**config.mk**
```make
export PLATFORM = asap7
export DESIGN_NAME = alu_op_sequencer_flat
export DESIGN_NICKNAME = d
export VERILOG_FILES = /design/src/rtl/alu_op_sequencer_pkg.sv /design/src/rtl/alu_op_sequencer_if.sv /design/src/rtl/alu_op_sequencer_ham_iter.sv /design/src/rtl/alu_op_sequencer.sv /design/src/flat_wrapper.sv
export SDC_FILE = /design/constraint.sdc
export NUM_CORES = 1
export LEC_CHECK = 0
export BUFFER_PORTS_ARGS = -buffer_cell BUFx2_ASAP7_75t_R
export CORE_MARGIN = 1
export CORE_UTILIZATION = 35
export CORNER = TC
export CTS_CLUSTER_DIAMETER = 40
export CTS_CLUSTER_SIZE = 14
export DETAILED_ROUTE_END_ITERATION = 10
export SLEW_MARGIN = 5
export SYNTH_ARGS = -nofsm -noshare
export SYNTH_HDL_FRONTEND = slang
export SYNTH_SLANG_ARGS = --single-unit
```
**constraint.sdc**
```tcl
# times in ps, capacitances in fF
create_clock -name clk -period 375 [get_ports clk]
set_clock_uncertainty 15 [all_clocks]
set_input_delay 37.5 -clock clk [delete_from_list [all_inputs] [get_ports clk]]
set_output_delay 37.5 -clock clk [all_outputs]
set_load 0.5 [all_outputs]
```
**src/rtl/alu_op_sequencer_pkg.sv**
```systemverilog
// Shared op codes, FSM state encoding and sizing for the ALU request sequencer.
package alu_op_sequencer_pkg;

  localparam int SEQ_W  = 32;
  localparam int SEQ_CW = 6;

  typedef enum logic [3:0] {
    OP_ADD = 4'd0,
    OP_SUB = 4'd1,
    OP_SLT = 4'd2,
    OP_SGT = 4'd3,
    OP_AND = 4'd4,
    OP_OR  = 4'd5,
    OP_XOR = 4'd6,
    OP_NOT = 4'd7,
    OP_NOR = 4'd8,
    OP_LUI = 4'd9,
    OP_SLL = 4'd10,
    OP_SRL = 4'd11,
    OP_SRA = 4'd12,
    OP_INC = 4'd13,
    OP_DEC = 4'd14,
    OP_HAM = 4'd15
  } alu_op_e;

  typedef enum logic [2:0] {
    S_IDLE     = 3'd0,
    S_EXEC     = 3'd1,
    S_HAM_XOR  = 3'd2,
    S_HAM_LOOP = 3'd3,
    S_RESP     = 3'd4
  } seq_state_e;

  function automatic logic is_ham(input logic [3:0] op);
    return op == OP_HAM;
  endfunction

endpackage

```
**src/rtl/alu_op_sequencer_if.sv**
```systemverilog
// Request, response and ALU-drive signals of the sequencer; slave = sequencer side.
interface alu_op_sequencer_if #(
  parameter int W = 32
);
  logic         req_valid;
  logic         req_ready;
  logic [3:0]   req_op;
  logic [W-1:0] req_a;
  logic [W-1:0] req_b;
  logic         rsp_valid;
  logic         rsp_ready;
  logic [W-1:0] rsp_res;
  logic [W-1:0] alu_a;
  logic [W-1:0] alu_b;
  logic [3:0]   alu_sel;
  logic [W-1:0] alu_res;

  modport slave (
    input  req_valid, req_op, req_a, req_b, rsp_ready, alu_res,
    output req_ready, rsp_valid, rsp_res, alu_a, alu_b, alu_sel
  );

  modport master (
    output req_valid, req_op, req_a, req_b, rsp_ready, alu_res,
    input  req_ready, rsp_valid, rsp_res, alu_a, alu_b, alu_sel
  );
endinterface

```
**src/rtl/alu_op_sequencer_ham_iter.sv**
```systemverilog
// Hamming iterator: shift register plus set-bit counter, stepped by the parent FSM.
// Latency: one edge per load/step; no backpressure, the parent only steps while not done.
module ham_iter #(
  parameter int W  = 32,
  parameter int CW = 6
) (
  input  logic          clk,
  input  logic          rst,
  input  logic          load,
  input  logic          step,
  input  logic [W-1:0]  nxt_val,
  output logic [W-1:0]  tmp,
  output logic [CW-1:0] cnt,
  output logic          done
);

  assign done = (tmp == '0);

  // nxt_val is the ALU output: the XOR on load, tmp >> 1 on step
  always_ff @(posedge clk) begin
    if (rst) begin
      tmp <= '0;
      cnt <= '0;
    end else if (load) begin
      tmp <= nxt_val;
      cnt <= '0;
    end else if (step) begin
      tmp <= nxt_val;
      cnt <= cnt + {{(CW-1){1'b0}}, tmp[0]};
    end
  end

endmodule

```
**src/rtl/alu_op_sequencer.sv**
```systemverilog
// Drives an external combinational ALU per request; op 15 runs a shift/count hamming loop.
// Latency: 2 cycles for ops 0-14, 3..35 for op 15; rsp held until rsp_ready, req_ready only in IDLE.
module alu_op_sequencer
  import alu_op_sequencer_pkg::*;
#(
  parameter int W  = SEQ_W,
  parameter int CW = SEQ_CW
) (
  input  logic              clk,
  input  logic              rst,
  alu_op_sequencer_if.slave bus
);

  seq_state_e    state;
  seq_state_e    state_nxt;
  logic [3:0]    op_r;
  logic [W-1:0]  a_r;
  logic [W-1:0]  b_r;
  logic [W-1:0]  rsp_res_r;
  logic [W-1:0]  rsp_res_nxt;
  logic          rsp_load;
  logic          accept;
  logic          ham_load;
  logic          ham_step;
  logic          ham_done;
  logic [W-1:0]  ham_tmp;
  logic [CW-1:0] ham_cnt;

  assign accept        = bus.req_valid && (state == S_IDLE);
  assign bus.req_ready = (state == S_IDLE);
  assign bus.rsp_valid = (state == S_RESP);
  assign bus.rsp_res   = rsp_res_r;

  ham_iter #(.W(W), .CW(CW)) u_ham_iter (
    .clk     (clk),
    .rst     (rst),
    .load    (ham_load),
    .step    (ham_step),
    .nxt_val (bus.alu_res),
    .tmp     (ham_tmp),
    .cnt     (ham_cnt),
    .done    (ham_done)
  );

  always_ff @(posedge clk) begin
    if (rst) state <= S_IDLE;
    else     state <= state_nxt;
  end

  always_ff @(posedge clk) begin
    if (rst) begin
      op_r <= '0;
      a_r  <= '0;
      b_r  <= '0;
    end else if (accept) begin
      op_r <= bus.req_op;
      a_r  <= bus.req_a;
      b_r  <= bus.req_b;
    end
  end

  always_ff @(posedge clk) begin
    if (rst)           rsp_res_r <= '0;
    else if (rsp_load) rsp_res_r <= rsp_res_nxt;
  end

  always_comb begin
    state_nxt   = state;
    bus.alu_a   = '0;
    bus.alu_b   = '0;
    bus.alu_sel = '0;
    rsp_load    = 1'b0;
    rsp_res_nxt = '0;
    ham_load    = 1'b0;
    ham_step    = 1'b0;
    case (state)
      S_IDLE: begin
        if (accept) state_nxt = is_ham(bus.req_op) ? S_HAM_XOR : S_EXEC;
      end
      S_EXEC: begin
        bus.alu_a   = a_r;
        bus.alu_b   = b_r;
        bus.alu_sel = op_r;
        rsp_load    = 1'b1;
        rsp_res_nxt = bus.alu_res;
        state_nxt   = S_RESP;
      end
      S_HAM_XOR: begin
        bus.alu_a   = a_r;
        bus.alu_b   = b_r;
        bus.alu_sel = OP_XOR;
        ham_load    = 1'b1;
        state_nxt   = S_HAM_LOOP;
      end
      S_HAM_LOOP: begin
        // ALU shifts tmp right by one; loop ends once every set bit has been shifted out
        bus.alu_a   = ham_tmp;
        bus.alu_b   = {{(W-1){1'b0}}, 1'b1};
        bus.alu_sel = OP_SRL;
        if (ham_done) begin
          rsp_load    = 1'b1;
          rsp_res_nxt = {{(W-CW){1'b0}}, ham_cnt};
          state_nxt   = S_RESP;
        end else begin
          ham_step = 1'b1;
        end
      end
      S_RESP: begin
        if (bus.rsp_ready) state_nxt = S_IDLE;
      end
      default: state_nxt = S_IDLE;
    endcase
  end

endmodule
```
**src/flat_wrapper.sv**
```systemverilog
// flat-port wrapper written by rule: the top's interface ports become plain ports
module alu_op_sequencer_flat import alu_op_sequencer_pkg::*;
#(
  parameter int W  = SEQ_W,
  parameter int CW = SEQ_CW
)
  (clk, rst, bus_req_valid, bus_req_op, bus_req_a, bus_req_b, bus_rsp_ready, bus_alu_res, bus_req_ready, bus_rsp_valid, bus_rsp_res, bus_alu_a, bus_alu_b, bus_alu_sel);
  alu_op_sequencer_if #(.W(W)) bus_i ();
  input  logic clk;
  input  logic rst;
  input wire logic [$bits(bus_i.req_valid)-1:0] bus_req_valid;
  input wire logic [$bits(bus_i.req_op)-1:0] bus_req_op;
  input wire logic [$bits(bus_i.req_a)-1:0] bus_req_a;
  input wire logic [$bits(bus_i.req_b)-1:0] bus_req_b;
  input wire logic [$bits(bus_i.rsp_ready)-1:0] bus_rsp_ready;
  input wire logic [$bits(bus_i.alu_res)-1:0] bus_alu_res;
  output wire logic [$bits(bus_i.req_ready)-1:0] bus_req_ready;
  output wire logic [$bits(bus_i.rsp_valid)-1:0] bus_rsp_valid;
  output wire logic [$bits(bus_i.rsp_res)-1:0] bus_rsp_res;
  output wire logic [$bits(bus_i.alu_a)-1:0] bus_alu_a;
  output wire logic [$bits(bus_i.alu_b)-1:0] bus_alu_b;
  output wire logic [$bits(bus_i.alu_sel)-1:0] bus_alu_sel;
  assign bus_i.req_valid = bus_req_valid;
  assign bus_i.req_op = bus_req_op;
  assign bus_i.req_a = bus_req_a;
  assign bus_i.req_b = bus_req_b;
  assign bus_i.rsp_ready = bus_rsp_ready;
  assign bus_i.alu_res = bus_alu_res;
  assign bus_req_ready = bus_i.req_ready;
  assign bus_rsp_valid = bus_i.rsp_valid;
  assign bus_rsp_res = bus_i.rsp_res;
  assign bus_alu_a = bus_i.alu_a;
  assign bus_alu_b = bus_i.alu_b;
  assign bus_alu_sel = bus_i.alu_sel;
  alu_op_sequencer #(.W(W), .CW(CW)) u_core (.clk(clk), .rst(rst), .bus(bus_i));
endmodule
```
==> results by group <==
Synthesis
  • Most common cell in the netlist: DFFHQNx1
  • Synth unique cells: 25
  • Sequential-to-total area share from yosys stat: 45.5%
  • Top-area cell type share of the netlist area: 45.5%
  • Syn Nets: 776
  • Compound-Gate Fraction of Synth Area: 27.8%
  • Post-Syn Instances: 672
  • Post-synthesis simple-gate area fraction: 17.4%
  • Post-Syn Area: 90.3 um^2
  • Post-synth top area cell: DFFHQNx1
  • Main combinational cell family by area after synthesis: compound AO/OA/AOI/OAI gates
  • Async SR Flop Fraction: 0%
  • Ys flop type: DFFHQNx1
  • Xor and xnor fraction of the mapped netlist area: 0.355%
  • YS warnings: 1
  • Area share of fa/ha/maj cells after synthesis: 0%
  • Syn avg cell area: 0.134 um^2
  • Synth cell count leaders: DFFHQNx1 (141), OA211x2 (101), NAND2x1 (77)
  • Synth area leaders: DFFHQNx1 (46%), OA211x2 (13%), NAND2x1 (7.5%)
  • Synth Register Bits: 141

Finish
  • Nets: 1,205
  • Share of layout cells above drive strength 1: 59.0%
  • N_diodes: 0
  • Area delta synth->final: 46.6%

Floorplan
  • Starting density of the core: 35.4%
  • Core area: 255 um^2
  • Die W: 18.1 um
  • Full die area: 326 um^2
  • Cell Rows: 59
  • DIE HEIGHT: 18.1 um
  • Boundary pin count: 206

Worst setup path
  • CP startpoint kind: flop
  • Crit-path max FO: 8
  • R2r endpoint: u_core.a_r[12]
  • R2r setup slk: 32 ps
  • Crit path arrival time: 310 ps
  • Reg2reg start: u_core.state[1]
  • Critical Path End Type: primary output
  • Reg2reg path depth: 7
  • Setup CP Type: reg2out
  • CP required: 323 ps

Route
  • Vias per cell: 6.57
  • Antenna Nets Post-Route: 0
  • Total number of vias: 8,094
  • Drt drc: 0
  • DRT Pass-1 Iters: 3
  • Number of DRC markers in iteration 0: 225
  • Total Wirelength: 2.58 mm
  • Wire per inst: 2.09 um

Pwr
  • Pwr Total: 0.00140 W
  • Clock group share of total power: 36.5%
  • Logic pwr share: 24.1%
  • Share of power burned in registers: 39.4%
  • Sw Pwr: 0.000384 W
  • Peak VDD IR: 0.00534 V
  • Leakage Power: 129 nW
  • Sw Share: 27.4%
  • Cell-internal power: 0.00102 W
  • Pwr Density: 10,600 mW/mm^2

Timing
  • RSZ-0062 raised after global routing: yes
  • Fmax: 2760 MHz
  • Fin. Hold Viols: 0
  • Hold_ws: 4.29 ps
  • Period minus WS final: 363 ps
  • Max_slew headroom: 60.5%
  • Period utilisation layout: 96.8%
  • Slew Viols, Final: 0
  • Final Setup Violations: 0
  • Actual slew at the worst max-slew pin: 126 ps

Clock tree
  • CTS H-Tree Depth: 4
  • TritonCTS Buffers: 17
  • Worst-Skew Late Latency: 84 ps
  • Clk pin slew, worst setup/hold paths: 16 ps
  • CTS Sinks: 141
  • CTS root buffer: BUFx4
  • Maximum clock path buffer count: 2
  • TritonCTS clock tree: built

Run status
  • Outcome: finished, final reports clean

Global routing
  • GRT overflow: 0
  • Global-route wire length before repair: 3.73 mm
  • Largest net degree at the start of global routing: 65
  • Number of global-route vias before repair: 7,388
  • GRT Total Usage: 8.89%

Min path
  • WHS Endpoint: u_core.b_r[31]
  • WHS Path Cells: 4
  • Hold Startpoint: bus_req_b[31]
  • Hold Path Class: in2reg

Placed design
  • Post-detail-place hpwl: 1.64 mm
  • Gpl congestion: 0.538
  • IO buf count: 205

Job
  • Maxcap violations: 0
==> routing by layer <==
metal | track usage (%) | wire, um
M2 | 21.1 | 1050
M3 | 16.5 | 1180
M4 | 3.81 | 262
M5 | 2.34 | 80
M6 | 0 | 0
M7 | 0 | 0
==> layout make-up <==
| class | count | area, um^2 |
|---|---|---|
| clock buffers | 24 | 5.42 |
| fillers | 1296 | 123 |
| flip-flops and latches | 141 | 41.1 |
| inverters | 77 | 3.46 |
| well taps | 118 | 3.44 |
| clock inverters | 8 | 0.729 |
| repair buffers | 471 | 37.0 |
| multi-input cells | 393 | 41.2 |
==> what timing repair did <==
action,4_1_cts,5_1_grt
pin swaps,0,14
gates cloned,0,7
setup endpoints to repair,64,55
endpoints found under the hold margin,141,27
hold buffers,200,28
setup buffers,6,4
resized for setup,8,16
==> flip-flops by register name, summed over array words and instances (netlist names) <==
register	flops
u_core.a_r	32
u_core.b_r	32
u_core.bus.rsp_res	32
u_core.op_r	4
u_core.state	3
u_core.u_ham_iter.cnt	6
u_core.u_ham_iter.tmp	32
==> worst max-delay path, cell delays in order (launching register included) <==
cell and delay (ps):
DFFHQNx2 67, BUFx3 26, AND2x4 18, OAI21x1 21, BUFx3 30, BUFx10 27
OAI22x1 13, BUFx2 21
==> placed cells by master, fill, tap and decap left out, drive strengths merged, types with 26 or more instances in the layout <==
master and count:
NAND2 77, OA211 101, AND2 34, OAI22 38, DFFHQN 141, BUF 495, AO21 33, AO32 26
NOR2 33, INV 85
==> worst max-delay path by stage <==
stage | start | to | slack, ps | cells after the start
5_1_grt | u_core.state[1] | bus_alu_a[2] | -2 | 7
3_5_place_dp | u_core.state[1] | bus_alu_a[21] | 52 | 6
4_1_cts | u_core.state[0] | bus_alu_a[21] | 5 | 5
2_1_floorplan | u_core.u_ham_iter.tmp[0] | u_core.u_ham_iter.tmp[10] | 71 | 7
6_report | u_core.state[1] | bus_alu_a[29] | 12 | 7
3_3_place_gp | u_core.state[1] | bus_alu_a[19] | 54 | 6
==> cell families (layout without fill, tap and decap cells) <==
family	Yosys count	in the layout
xor+xnor	2	2
simple gates	176	176
compound gates	215	215
flops	141	141
buf+inv	138	580
==> stage by stage <==
step	cell area, um^2	setup WS, ps	utilization (%)	TNS, ps	std cells
2_1_floorplan	90.3	70.8	-	0	672
3_3_place_gp	106	54.2	41.7	0	955
3_5_place_dp	106	52.3	41.7	0	955
4_1_cts	128	5.35	50.1	0	1193
5_1_grt	132	-2.39	51.8	-10.6	1232
6_report	132	12.2	51.8	0	1232
==> power by group through the flow <==
stage | registers [W] | logic (W) | clock network (W)
after detailed placement | 0.000567 | 0.000261 | 0
after global placement | 0.000568 | 0.000260 | 0
final | 0.000553 | 0.000337 | 0.000511
after global routing | 0.000554 | 0.000354 | 0.000529
after floorplan | 0.000562 | 0.000196 | 0
after CTS | 0.000552 | 0.000303 | 0.000515
Note: power is estimated with default switching activity, not from simulation.
